<file path="src/rtl/axi_udp_rx.sv">
// ============================================================================
//  Module   : axi_udp_rx
//  Purpose  : Parses byte-serial Ethernet II/ARP frames and requests a unicast
//             ARP reply from the transmitter when a request targets our IP.
//             Optional destination-MAC filter: AXI_UDP_RX_MAC_FILTER_EN.
//  Revision : 1.0 - initial release
// ============================================================================
`default_nettype none

module axi_udp_rx #(
    parameter logic [23:0] MAC_MSB = 24'h010203,
    parameter logic [23:0] MAC_LSB = 24'h040506,
    parameter logic [15:0] IP_MSB  = 16'hc0a8,
    parameter logic [15:0] IP_LSB  = 16'h0602
) (
    input  logic        clk,
    input  logic        aresetn,
    input  logic [7:0]  s_axis_tdata,
    input  logic        s_axis_tvalid,
    input  logic        s_axis_tlast,
    output logic        s_axis_tready,
    output logic        arp_start,
    output logic [15:0] arp_opcode,
    output logic [47:0] arp_dst_mac,
    output logic [31:0] arp_dst_ip
);

    localparam logic [31:0] MY_IP  = {IP_MSB, IP_LSB};

    typedef enum logic [0:0] {
        S_RECV = 1'b0,
        S_DROP = 1'b1
    } state_t;

    state_t      state_q, state_d;
    logic [10:0] idx_q, idx_d;
    logic        tready_q;
    logic [47:0] mac_sh_q, mac_sh_d;
    logic [31:0] ip_sh_q, ip_sh_d;
    logic        start_q, start_d;
    logic [15:0] opcode_q, opcode_d;
    logic [47:0] dst_mac_q, dst_mac_d;
    logic [31:0] dst_ip_q, dst_ip_d;
    logic        w_beat;
    logic        w_fail;
    logic        w_accept;

`ifdef AXI_UDP_RX_MAC_FILTER_EN
    localparam logic [47:0] MY_MAC = {MAC_MSB, MAC_LSB};
    logic       bcast_q, bcast_d;
    logic       mine_q, mine_d;
    logic [7:0] w_mac_byte;
`endif

    assign w_beat = s_axis_tvalid & tready_q;

    // Per-byte header check; bytes not listed never fail.
    always_comb begin
        w_fail = 1'b0;
        case (idx_q)
            11'd12: w_fail = (s_axis_tdata != 8'h08);
            11'd13: w_fail = (s_axis_tdata != 8'h06);
            11'd14: w_fail = (s_axis_tdata != 8'h00);
            11'd15: w_fail = (s_axis_tdata != 8'h01);
            11'd16: w_fail = (s_axis_tdata != 8'h08);
            11'd17: w_fail = (s_axis_tdata != 8'h00);
            11'd18: w_fail = (s_axis_tdata != 8'h06);
            11'd19: w_fail = (s_axis_tdata != 8'h04);
            11'd20: w_fail = (s_axis_tdata != 8'h00);
            11'd21: w_fail = (s_axis_tdata != 8'h01);
            11'd38: w_fail = (s_axis_tdata != MY_IP[31:24]);
            11'd39: w_fail = (s_axis_tdata != MY_IP[23:16]);
            11'd40: w_fail = (s_axis_tdata != MY_IP[15:8]);
            11'd41: w_fail = (s_axis_tdata != MY_IP[7:0]);
            default: w_fail = 1'b0;
        endcase
`ifdef AXI_UDP_RX_MAC_FILTER_EN
        case (idx_q)
            11'd0:   w_mac_byte = MY_MAC[47:40];
            11'd1:   w_mac_byte = MY_MAC[39:32];
            11'd2:   w_mac_byte = MY_MAC[31:24];
            11'd3:   w_mac_byte = MY_MAC[23:16];
            11'd4:   w_mac_byte = MY_MAC[15:8];
            default: w_mac_byte = MY_MAC[7:0];
        endcase
        // Flags restart at byte 0 so each frame is judged on its own bytes.
        bcast_d = bcast_q;
        mine_d  = mine_q;
        if (idx_q < 11'd6) begin
            bcast_d = ((idx_q == 11'd0) | bcast_q) & (s_axis_tdata == 8'hff);
            mine_d  = ((idx_q == 11'd0) | mine_q) & (s_axis_tdata == w_mac_byte);
            if (!(bcast_d | mine_d))
                w_fail = 1'b1;
        end
`endif
    end

    always_comb begin
        state_d   = state_q;
        idx_d     = idx_q;
        mac_sh_d  = mac_sh_q;
        ip_sh_d   = ip_sh_q;
        w_accept  = 1'b0;
        if (w_beat) begin
            if (s_axis_tlast)
                idx_d = 11'd0;
            else if (idx_q != 11'd2047)
                idx_d = idx_q + 11'd1;

            if (idx_q >= 11'd22 && idx_q <= 11'd27)
                mac_sh_d = {mac_sh_q[39:0], s_axis_tdata};
            if (idx_q >= 11'd28 && idx_q <= 11'd31)
                ip_sh_d = {ip_sh_q[23:0], s_axis_tdata};

            case (state_q)
                S_RECV: begin
                    if (s_axis_tlast)
                        w_accept = ~w_fail & (idx_q >= 11'd41);
                    else if (w_fail)
                        state_d = S_DROP;
                end
                default: begin
                    if (s_axis_tlast)
                        state_d = S_RECV;
                end
            endcase
        end
    end

    // Outputs load only on accept so later shadow updates cannot disturb them.
    always_comb begin
        start_d   = w_accept;
        opcode_d  = opcode_q;
        dst_mac_d = dst_mac_q;
        dst_ip_d  = dst_ip_q;
        if (w_accept) begin
            opcode_d  = 16'h0002;
            dst_mac_d = mac_sh_q;
            dst_ip_d  = ip_sh_q;
        end
    end

    always_ff @(posedge clk or negedge aresetn) begin
        if (!aresetn) begin
            state_q   <= S_RECV;
            idx_q     <= 11'd0;
            tready_q  <= 1'b0;
            mac_sh_q  <= 48'd0;
            ip_sh_q   <= 32'd0;
            start_q   <= 1'b0;
            opcode_q  <= 16'd0;
            dst_mac_q <= 48'd0;
            dst_ip_q  <= 32'd0;
        end else begin
            state_q   <= state_d;
            idx_q     <= idx_d;
            tready_q  <= 1'b1;
            mac_sh_q  <= mac_sh_d;
            ip_sh_q   <= ip_sh_d;
            start_q   <= start_d;
            opcode_q  <= opcode_d;
            dst_mac_q <= dst_mac_d;
            dst_ip_q  <= dst_ip_d;
        end
    end

`ifdef AXI_UDP_RX_MAC_FILTER_EN
    always_ff @(posedge clk or negedge aresetn) begin
        if (!aresetn) begin
            bcast_q <= 1'b0;
            mine_q  <= 1'b0;
        end else if (w_beat) begin
            bcast_q <= bcast_d;
            mine_q  <= mine_d;
        end
    end
`endif

    assign s_axis_tready = tready_q;
    assign arp_start     = start_q;
    assign arp_opcode    = opcode_q;
    assign arp_dst_mac   = dst_mac_q;
    assign arp_dst_ip    = dst_ip_q;

endmodule

`default_nettype wire

</file>
<file path="config.mk">
export PLATFORM = ihp-sg13g2
export DESIGN_NAME = axi_udp_rx
export DESIGN_NICKNAME = d
export VERILOG_FILES = /design/src/rtl/axi_udp_rx.sv
export SDC_FILE = /design/constraint.sdc
export NUM_CORES = 1
export LEC_CHECK = 0
export ABC_CLOCK_PERIOD_IN_PS = 2630
export BUFFER_PORTS_ARGS = -buffer_cell sg13g2_buf_4
export CORE_ASPECT_RATIO = 2
export CORE_UTILIZATION = 40
export CTS_BUF_LIST = sg13g2_buf_4 sg13g2_buf_8 sg13g2_buf_16
export CTS_CLUSTER_DIAMETER = 60
export DETAILED_ROUTE_END_ITERATION = 7
export SETUP_SLACK_MARGIN = 0.1
export SYNTH_ARGS = -nofsm -noshare
export SYNTH_HDL_FRONTEND = slang
export SYNTH_SLANG_ARGS = --single-unit
</file>
<file path="constraint.sdc">
create_clock -name clk -period 2.63 [get_ports clk]
set_input_delay 0.789 -clock clk [delete_from_list [all_inputs] [get_ports clk]]
set_output_delay 0.789 -clock clk [all_outputs]
set_load 0.01 [all_outputs]
</file>
==> results of run 1 <==
==> power groups by stage <==
stage	Combinational, mW	Clock, mW	Sequential, mW
2_1_floorplan	0.819	0	4.79
4_1_cts	1.87	3.80	4.81
3_3_place_gp	1.84	0	4.82
5_1_grt	2.03	3.92	4.88
6_report	1.83	3.77	4.79
3_5_place_dp	1.85	0	4.83
==> cell usage after synthesis (5+ instances only) <==
cell	instances	area, um2
nand2_1	97	704.0
buf_4	24	348.4
buf_2	26	235.9
nand3_1	7	63.50
a21oi_1	91	825.6
buf_8	23	542.5
inv_1	90	489.9
a221oi_1	5	72.58
mux2_1	82	1488
nand4_1	165	1796
dfrbpq_1	175	8573
buf_1	65	471.7
and2_1	87	789.3
nor2_1	22	159.7
a22oi_1	83	900.4
o21ai_1	100	907.2
or3_1	6	76.20
==> path summary, 6_finish.rpt <==
| path | from | end | slack [ps] | depth (start not counted) |
|---|---|---|---|---|
| max | idx_q[2]$_DFFE_PN0P_ | arp_dst_ip[25]$_DFFE_PN0P_ | 510 | 12 |
| min | arp_opcode[1]$_DFFE_PN0P_ | arp_opcode[1]$_DFFE_PN0P_ | 300 | 1 |
| max reg2reg | idx_q[2]$_DFFE_PN0P_ | arp_dst_ip[25]$_DFFE_PN0P_ | 510 | 12 |
| min reg2reg | arp_opcode[1]$_DFFE_PN0P_ | arp_opcode[1]$_DFFE_PN0P_ | 300 | 1 |
| max in group asynchronous | aresetn | arp_dst_ip[1]$_DFFE_PN0P_ | 1160 | 4 |
| min in group asynchronous | aresetn | mac_sh_q[37]$_DFFE_PN0P_ | 720 | 1 |
==> worst max-delay path: stages, from the launching register on <==
cell      delay, ps
dfrbpq_1        260
buf_1           190
buf_1           150
nand3b_1        170
o21ai_1         100
a21o_1          130
a221oi_1        110
or2_1           160
buf_4           100
buf_1           130
buf_1           170
o21ai_1         120
nand4_1         150
==> sequential cells by signal (all words and copies together), names as in the netlist <==
name / cells
arp_dst_mac: 48
mac_sh_q: 48
arp_dst_ip: 32
ip_sh_q: 32
idx_q: 11
arp_opcode: 1
arp_start: 1
s_axis_tready: 1
state_q: 1
==> per-layer routing <==
layer	global-route usage, %	routed length [um]	part of all wire, %	vias up
Metal5	0	0	0	-
Metal4	0.4056	3490	7.8	0
Metal3	12.35	17230	39	534
Metal2	26.01	23950	54	4681
Metal1	-	-	-	4887
==> logic make-up after synthesis <==
family,synth area share (%)
xor+xnor,0.07642
buf+inv,11.23
simple gates,21.11
mux,7.833
flops,45.14
compound gates,14.53
other cells,0.07642
==> layout make-up <==
class,count,area (um2),share of cell area (%)
flip-flops and latches,175,8573,37.32
tie cells,16,116.1,0.5055
multi-input cells,785,8279,36.04
repair buffers,312,3211,13.98
clock buffers,49,2223,9.675
clock inverters,15,81.65,0.3554
inverters,90,489.9,2.132
==> per-stage QoR <==
| step | instance area, um2 | power [mW] | instances | setup WS (ps) |
|---|---|---|---|---|
| after global routing | 22970 | 10.83 | 1442 | 261.5 |
| after detailed placement | 20670 | 6.681 | 1378 | 224.2 |
| after floorplan | 19100 | 5.604 | 1205 | 652.1 |
| after CTS | 22970 | 10.47 | 1442 | 294.7 |
| after global placement | 20670 | 6.656 | 1378 | 188.0 |
| final | 22970 | 10.40 | 1442 | 512.3 |
==> impl_metrics.toml, run 1 <==
[clocking]
cts_setup_buffers = 0
hold_buffers = 0
clockBufferDepth = 3
cts-resized-gates = 0
cts_buffers = 49
clk_latency_ps = 290
path_clk_slew_ps = 20
clock-root-buffer = "buf_16"
htreeDepth = 5
tritoncts = "built"
clock_sinks = 175

[place]
hpwl_um = 34640
gp_congestion = 0.5259
port-buffer-count = 94

[power]
comb_power_share_pct = 17.6
pwr-share-seq_pct = 46.1
powerDensity_nw_per_um2 = 452.6
leakagePower_nw = 1657
clkPwrFrac_pct = 36.3
ir_drop_mv = 9.369
p_switching_mw = 2.324
p_int_mw = 8.073
netSwitchingFraction_pct = 22.35

[sta]
fin_hold_ws_ps = 303.0
fmax_mhz = 472.2
relSlewSlack_pct = 81.60
hold_violations = 0
final.period_utilization_pct = 80.52
fin_tns_setup_ps = 0
drv_fanout = 1
skew_ps = 7.390
rsz0062_at_grt = "no"
tightest_slew_ps = 461.4
period_needed_ps = 2118
setup_viol = 0
slew_violations = 0

[floorplanning]
initial_core_util_pct = 40.39
die-area_um2 = 64900
taps = 0
core_um2 = 47030
ioPinCount = 110
fp.dieW_um = 189.1
chipHeight_um = 343.2
fp-row-count = 81

[yosys]
synth_top_flop_cell = "dfrbpq_1"
netlist_instances = 1191
synth_seq_cells = 175
avgSynthCellArea_um2 = 15.95
synth_cell_types = 37
ys_warn_count = 1
ys_seq_area_share_pct = 45.14
synth_area_um2 = 19000

[status]
violations = "max-fanout violations"
outcome = "finished, violations left"

[route]
via_per_inst = 7.006
ant_nets = 0
vias = 10100
dr.pass1.iters = 5
wl_um = 44670
wire_per_inst_um = 30.98
drc = 0
drt_iter0_drc = 870

[cells_and_area]
fin_nets = 1441
final_common_cell = "dfrbpq_1"
drive_above_1_share_pct = 13.80
final.fill_count = 2726
antenna_cells = 0
final_util_pct = 48.85
syn_to_final_growth_pct = 20.94
layout_common_cells = "dfrbpq_1, buf_1, nand4_1"

[hold_path]
hold_path.class = "flip-flop to flip-flop"

[grt]
antenna_found_initial = 0
grt.overflow.total = 0
grt_max_degree = 17
grt_pass1_wl_um = 68890
grt_pass1_vias = 9542
grt_util_all_layers_pct = 9.284

[critical_path]
crit_arrival_ps = 2260
path_class = "flip-flop to flip-flop"
worstPathRequired_ps = 2770
crit_path_start_kind = "flip-flop"
endpoint_kind = "flip-flop"
path_max_fanout = 8

[flow_run]
drv_cap = 0
No activity file was read; power rests on OpenSTA's default activity.
==> inputs of run 2 (changes only) <==
- ABC_CLOCK_PERIOD_IN_PS: 2630 -> 1900
- clock period: 2.63 -> 1.9 ns (I/O delays scaled with it)
==> impl_metrics.toml, run 2 (synthesis gave the netlist of run 1 again) <==
[route]
wire_per_inst_um = 29.86
drc = 0
ant_nets = 0
dr.pass1.iters = 5
wl_um = 45330
via_per_inst = 6.789
vias = 10310
drt_iter0_drc = 700

[cells_and_area]
syn_to_final_growth_pct = 27.31
final_common_cell = "dfrbpq_1"
layout_common_cells = "dfrbpq_1, nand4_1, buf_1"
drive_above_1_share_pct = 19.30
final_util_pct = 51.42
antenna_cells = 0
final_area_um2 = 24180
fin_nets = 1517

[power]
p_int_mw = 11.28
netSwitchingFraction_pct = 21.98
comb_power_share_pct = 18.3
ir_drop_mv = 7.797
clkPwrFrac_pct = 35.7
leakagePower_nw = 1606
powerDensity_nw_per_um2 = 598.0
p_switching_mw = 3.178
finalPower_mw = 14.46
pwr-share-seq_pct = 46.0

[clocking]
clk_latency_ps = 290
htreeDepth = 5
tritoncts = "built"
clockBufferDepth = 3
hold_buffers = 0
clock-root-buffer = "buf_16"
clock_sinks = 175
path_clk_slew_ps = 20
cts_buffers = 49

[grt]
grt_max_degree = 17
grt.overflow.total = 0
grt_util_all_layers_pct = 9.344
antenna_found_initial = 0
grt_pass1_vias = 9641
grt_pass1_wl_um = 69360

[critical_path]
crit_chain = "nand3b_1 -> nor4_2 -> nand4_1 -> a21oi_2 -> nand3_1 -> buf_2 -> buf_8 -> buf_4 -> o21ai_1 -> nand4_1"
reg2reg_slack_ps = 140
crit_top_cell = "nand4_1"
worstRegToRegCells = 10
path_buf_inv = 3
regToRegEndpoint = "arp_dst_ip[26]$_DFFE_PN0P_"
worstPathRequired_ps = 2050
cp_slowest_cell = "nor4_2"
path_max_fanout = 8
endpoint_kind = "flip-flop"
crit_path_start_kind = "flip-flop"
cp_top_family = "simple AND/OR/NAND/NOR gates"
timing.rr.start = "idx_q[4]$_DFFE_PN0P_"
cp_slowest_stage_delay_ps = 230
crit_arrival_ps = 1910
path_class = "flip-flop to flip-flop"

[floorplanning]
chipHeight_um = 343.2
die-area_um2 = 64900
fp.dieW_um = 189.1
ioPinCount = 110
core_um2 = 47030
initial_core_util_pct = 40.39
fp-row-count = 81
taps = 0

[sta]
fin_tns_setup_ps = 0
setup_ws_ps = 140.8
final.period_utilization_pct = 92.59
period_needed_ps = 1759
relSlewSlack_pct = 90.56
hold_violations = 0
skew_ps = 10.05
setup_viol = 0
tightest_slew_ps = 236.7
rsz0062_at_grt = "yes"
fmax_mhz = 568.4
slew_violations = 0
drv_fanout = 1

[place]
gp_congestion = 0.5218
placed_area_um2 = 21580
place_ws_ps = -394.8
port-buffer-count = 94
hpwl_um = 35540

[flow_run]
drv_cap = 0

[hold_path]
hold_path.class = "flip-flop to flip-flop"
holdPathStages = 1
hold_path_end = "arp_opcode[1]$_DFFE_PN0P_"
hold_path_startpoint = "arp_opcode[1]$_DFFE_PN0P_"

[status]
violations = "max-fanout violations"
outcome = "finished, violations left"
## run 2: final cells by class
| class | instances | area, um2 |
|---|---|---|
| fill | 2646 | 22850 |
| sequential | 175 | 8584 |
| multi-input combinational | 785 | 8315 |
| timing repair buffer | 388 | 4375 |
| clock buffer | 49 | 2223 |
| inverter | 90 | 489.9 |
| tie | 16 | 116.1 |
| clock inverter | 15 | 81.65 |
## run 2: what timing repair did
action | in CTS | in global routing
endpoints found under the setup margin | 74 | 87
pin swaps | 6 | 46
gates resized for setup | 18 | 30
setup buffers | 6 | 12
## run 2: routing by layer
metal,up-vias,global-route usage [%],wire length [um]
Metal2,4704,26.39,24200
Metal3,564,11.90,17080
Metal5,-,0,2
Metal1,5036,-,-
Metal4,2,0.8869,4050
## run 2: worst max-delay path by stage
stage	startpoint	to	cells past startpoint
6_report	idx_q[4]$_DFFE_PN0P_	arp_dst_ip[26]$_DFFE_PN0P_	10
3_3_place_gp	s_axis_tdata[6]	arp_dst_mac[8]$_DFFE_PN0P_	10
5_1_grt	idx_q[4]$_DFFE_PN0P_	arp_dst_ip[5]$_DFFE_PN0P_	10
2_1_floorplan	s_axis_tdata[5]	arp_opcode[1]$_DFFE_PN0P_	11
4_1_cts	idx_q[0]$_DFFE_PN0P_	arp_dst_mac[44]$_DFFE_PN0P_	11
3_5_place_dp	s_axis_tdata[3]	arp_dst_ip[1]$_DFFE_PN0P_	13
## run 2: power groups by stage
stage	Sequential (mW)	Combinational (mW)	Clock, mW
final	6.65	2.65	5.16
after global routing	6.76	2.92	5.36
after CTS	6.67	2.68	5.20
after detailed placement	6.69	2.65	0
after global placement	6.68	2.63	0
after floorplan	6.62	1.13	0
## run 2: through the flow
| step | hold slack [ps] | instances |
|---|---|---|
| final | 301.8 | 1518 |
| after global placement | 297.8 | 1432 |
| after CTS | 307.0 | 1506 |
| after floorplan | 293.0 | 1205 |
| after detailed placement | 300.4 | 1436 |
| after global routing | 321.8 | 1518 |
## run 2: worst reg2reg max path: stages, from the launching register on
cell	delay (ps)
dfrbpq_2	210
nand3b_1	180
nor4_2	230
nand4_1	190
a21oi_2	100
nand3_1	140
buf_2	120
buf_8	90
buf_4	100
o21ai_1	150
nand4_1	110
==> inputs of run 3 (changes only) <==
- RECOVER_POWER: default -> 50
==> impl_metrics.toml, run 3 (synthesis gave the netlist of run 1 again) <==
[critical_path]
path_class = "flip-flop to flip-flop"
crit_path_start_kind = "flip-flop"
path_buf_inv = 5
path_max_fanout = 8
timing.rr.start = "idx_q[2]$_DFFE_PN0P_"
regToRegEndpoint = "arp_dst_mac[40]$_DFFE_PN0P_"
reg2reg_slack_ps = 160
crit_chain = "buf_4 -> buf_2 -> nand3b_1 -> o21ai_1 -> a22oi_1 -> mux2_1 -> nand3_1 -> buf_2 -> buf_8 -> buf_4 -> o21ai_1 -> nand4_1"
worstRegToRegCells = 12
cp_slowest_stage_delay_ps = 210
crit_arrival_ps = 1890
cp_top_family = "buffers and inverters"
worstPathRequired_ps = 2050
endpoint_kind = "flip-flop"
critPathLaunch = "idx_q[2]$_DFFE_PN0P_"
cp_slowest_cell = "dfrbpq_2"

[sta]
rsz0062_at_grt = "yes"
drv_fanout = 1
setup_viol = 0
slew_violations = 0
fin_tns_setup_ps = 0
setup_ws_ps = 163.6
period_needed_ps = 1736
skew_ps = 9.448
hold_violations = 0
final.period_utilization_pct = 91.39
fmax_mhz = 575.9
tightest_slew_ps = 280.7
relSlewSlack_pct = 88.81

[clocking]
clk_latency_ps = 290
htreeDepth = 5
path_clk_slew_ps = 20
clock-root-buffer = "buf_16"
clock_sinks = 175
cts_buffers = 49
hold_buffers = 0
clockBufferDepth = 3
tritoncts = "built"

[route]
ant_nets = 0
dr_wl_metal3_um = 17130
vias = 10340
drc = 0
dr_wl_metal4_um = 3903
drt_iter0_drc = 764
drt-metal2-wl_um = 24350
wire_per_inst_um = 29.91
wl_um = 45400
dr.pass1.iters = 5
via_per_inst = 6.814

[grt]
grt_pass1_vias = 9641
antenna_found_initial = 0
grt_max_degree = 17
grt.overflow.total = 0
grt_util_all_layers_pct = 9.344
grt_pass1_wl_um = 69360

[place]
hpwl_um = 35540
port-buffer-count = 94
place_ws_ps = -394.8
gp_congestion = 0.5218

[power]
leakagePower_nw = 1607
ir_drop_mv = 7.822
powerDensity_nw_per_um2 = 595.1

[floorplanning]
core_um2 = 47030
die-area_um2 = 64900
fp.dieW_um = 189.1
taps = 0
initial_core_util_pct = 40.39
chipHeight_um = 343.2
fp-row-count = 81
ioPinCount = 110

[flow_run]
drv_cap = 0

[cells_and_area]
layout_common_cells = "buf_1, dfrbpq_1, nand4_1"
final_common_cell = "buf_1"
multi_input_area_um2 = 8315
final_util_pct = 51.12
drive_above_1_share_pct = 16.27
syn_to_final_growth_pct = 26.54
final.fill_count = 2658
fin_nets = 1517
antenna_cells = 0
register_area_um2 = 8584

[hold_path]
hold_path_end = "arp_opcode[1]$_DFFE_PN0P_"
holdPathStages = 1
hold_path.class = "flip-flop to flip-flop"
hold_path_startpoint = "arp_opcode[1]$_DFFE_PN0P_"

[status]
outcome = "finished, violations left"
violations = "max-fanout violations"
[run 3: changes by cell type in the layout (fill, tap and decap cells not counted)]
cell / before / now
dlygate4sd2_1: 0 / 25
buf_1: 165 / 186
buf_2: 70 / 67
buf_4: 120 / 78
buf_8: 32 / 31
[run 3: per-stage QoR]
step	hold slack (ps)	total power [mW]	std cells	instance area, um2
after detailed placement	300.4	9.343	1436	21580
final	293.4	14.31	1518	24040
after global routing	315.5	14.88	1518	24040
after CTS	307.0	14.55	1506	23980
after global placement	297.8	9.309	1432	21550
after floorplan	293.0	7.757	1205	19100
[run 3: power by group]
part           internal, mW  switching [mW]
clock network          3.76            1.41
registers              6.04           0.583
logic                  1.35            1.16
[run 3: final cells by class]
| type | count | share of cell area (%) |
|---|---|---|
| Inverter | 90 | 2.038 |
| Sequential cell | 175 | 35.71 |
| Clock inverter | 15 | 0.3396 |
| Multi-Input combinational cell | 785 | 34.59 |
| Timing Repair Buffer | 388 | 17.59 |
| Tie cell | 16 | 0.4831 |
| Clock buffer | 49 | 9.246 |
[run 3: repair_timing]
| action | in CTS | in global routing |
|---|---|---|
| setup endpoints to repair | 74 | 87 |
| resized for setup | 18 | 30 |
| cloned | 0 | 0 |
| setup buffers | 6 | 12 |
| hold endpoints to repair | 0 | 0 |
| pin swaps | 6 | 46 |
[run 3: metal layers]
| layer | track usage [%] | up-vias | share of wire [%] |
|---|---|---|---|
| Metal5 | 0 | - | 0.035 |
| Metal4 | 0.8869 | 5 | 8.6 |
| Metal3 | 11.90 | 529 | 38 |
| Metal2 | 26.39 | 4777 | 54 |
| Metal1 | - | 5032 | - |
[run 3: worst register-to-register path, stage delays in order (launching register included)]
cell      delay, ps
dfrbpq_2        210
buf_4           120
buf_2           100
nand3b_1         90
o21ai_1          70
a22oi_1         100
mux2_1          200
nand3_1         150
buf_2           120
buf_8            90
buf_4           100
o21ai_1         130
nand4_1         110
[run 3: worst max path at each step]
| stage | to | slack, ps | cells past startpoint |
|---|---|---|---|
| 5_1_grt | arp_dst_ip[5]$_DFFE_PN0P_ | 20 | 10 |
| 3_5_place_dp | arp_dst_ip[1]$_DFFE_PN0P_ | -390 | 13 |
| 6_report | arp_dst_mac[40]$_DFFE_PN0P_ | 160 | 12 |
| 4_1_cts | arp_dst_mac[44]$_DFFE_PN0P_ | 110 | 11 |
| 2_1_floorplan | arp_opcode[1]$_DFFE_PN0P_ | 140 | 11 |
| 3_3_place_gp | arp_dst_mac[8]$_DFFE_PN0P_ | -120 | 10 |
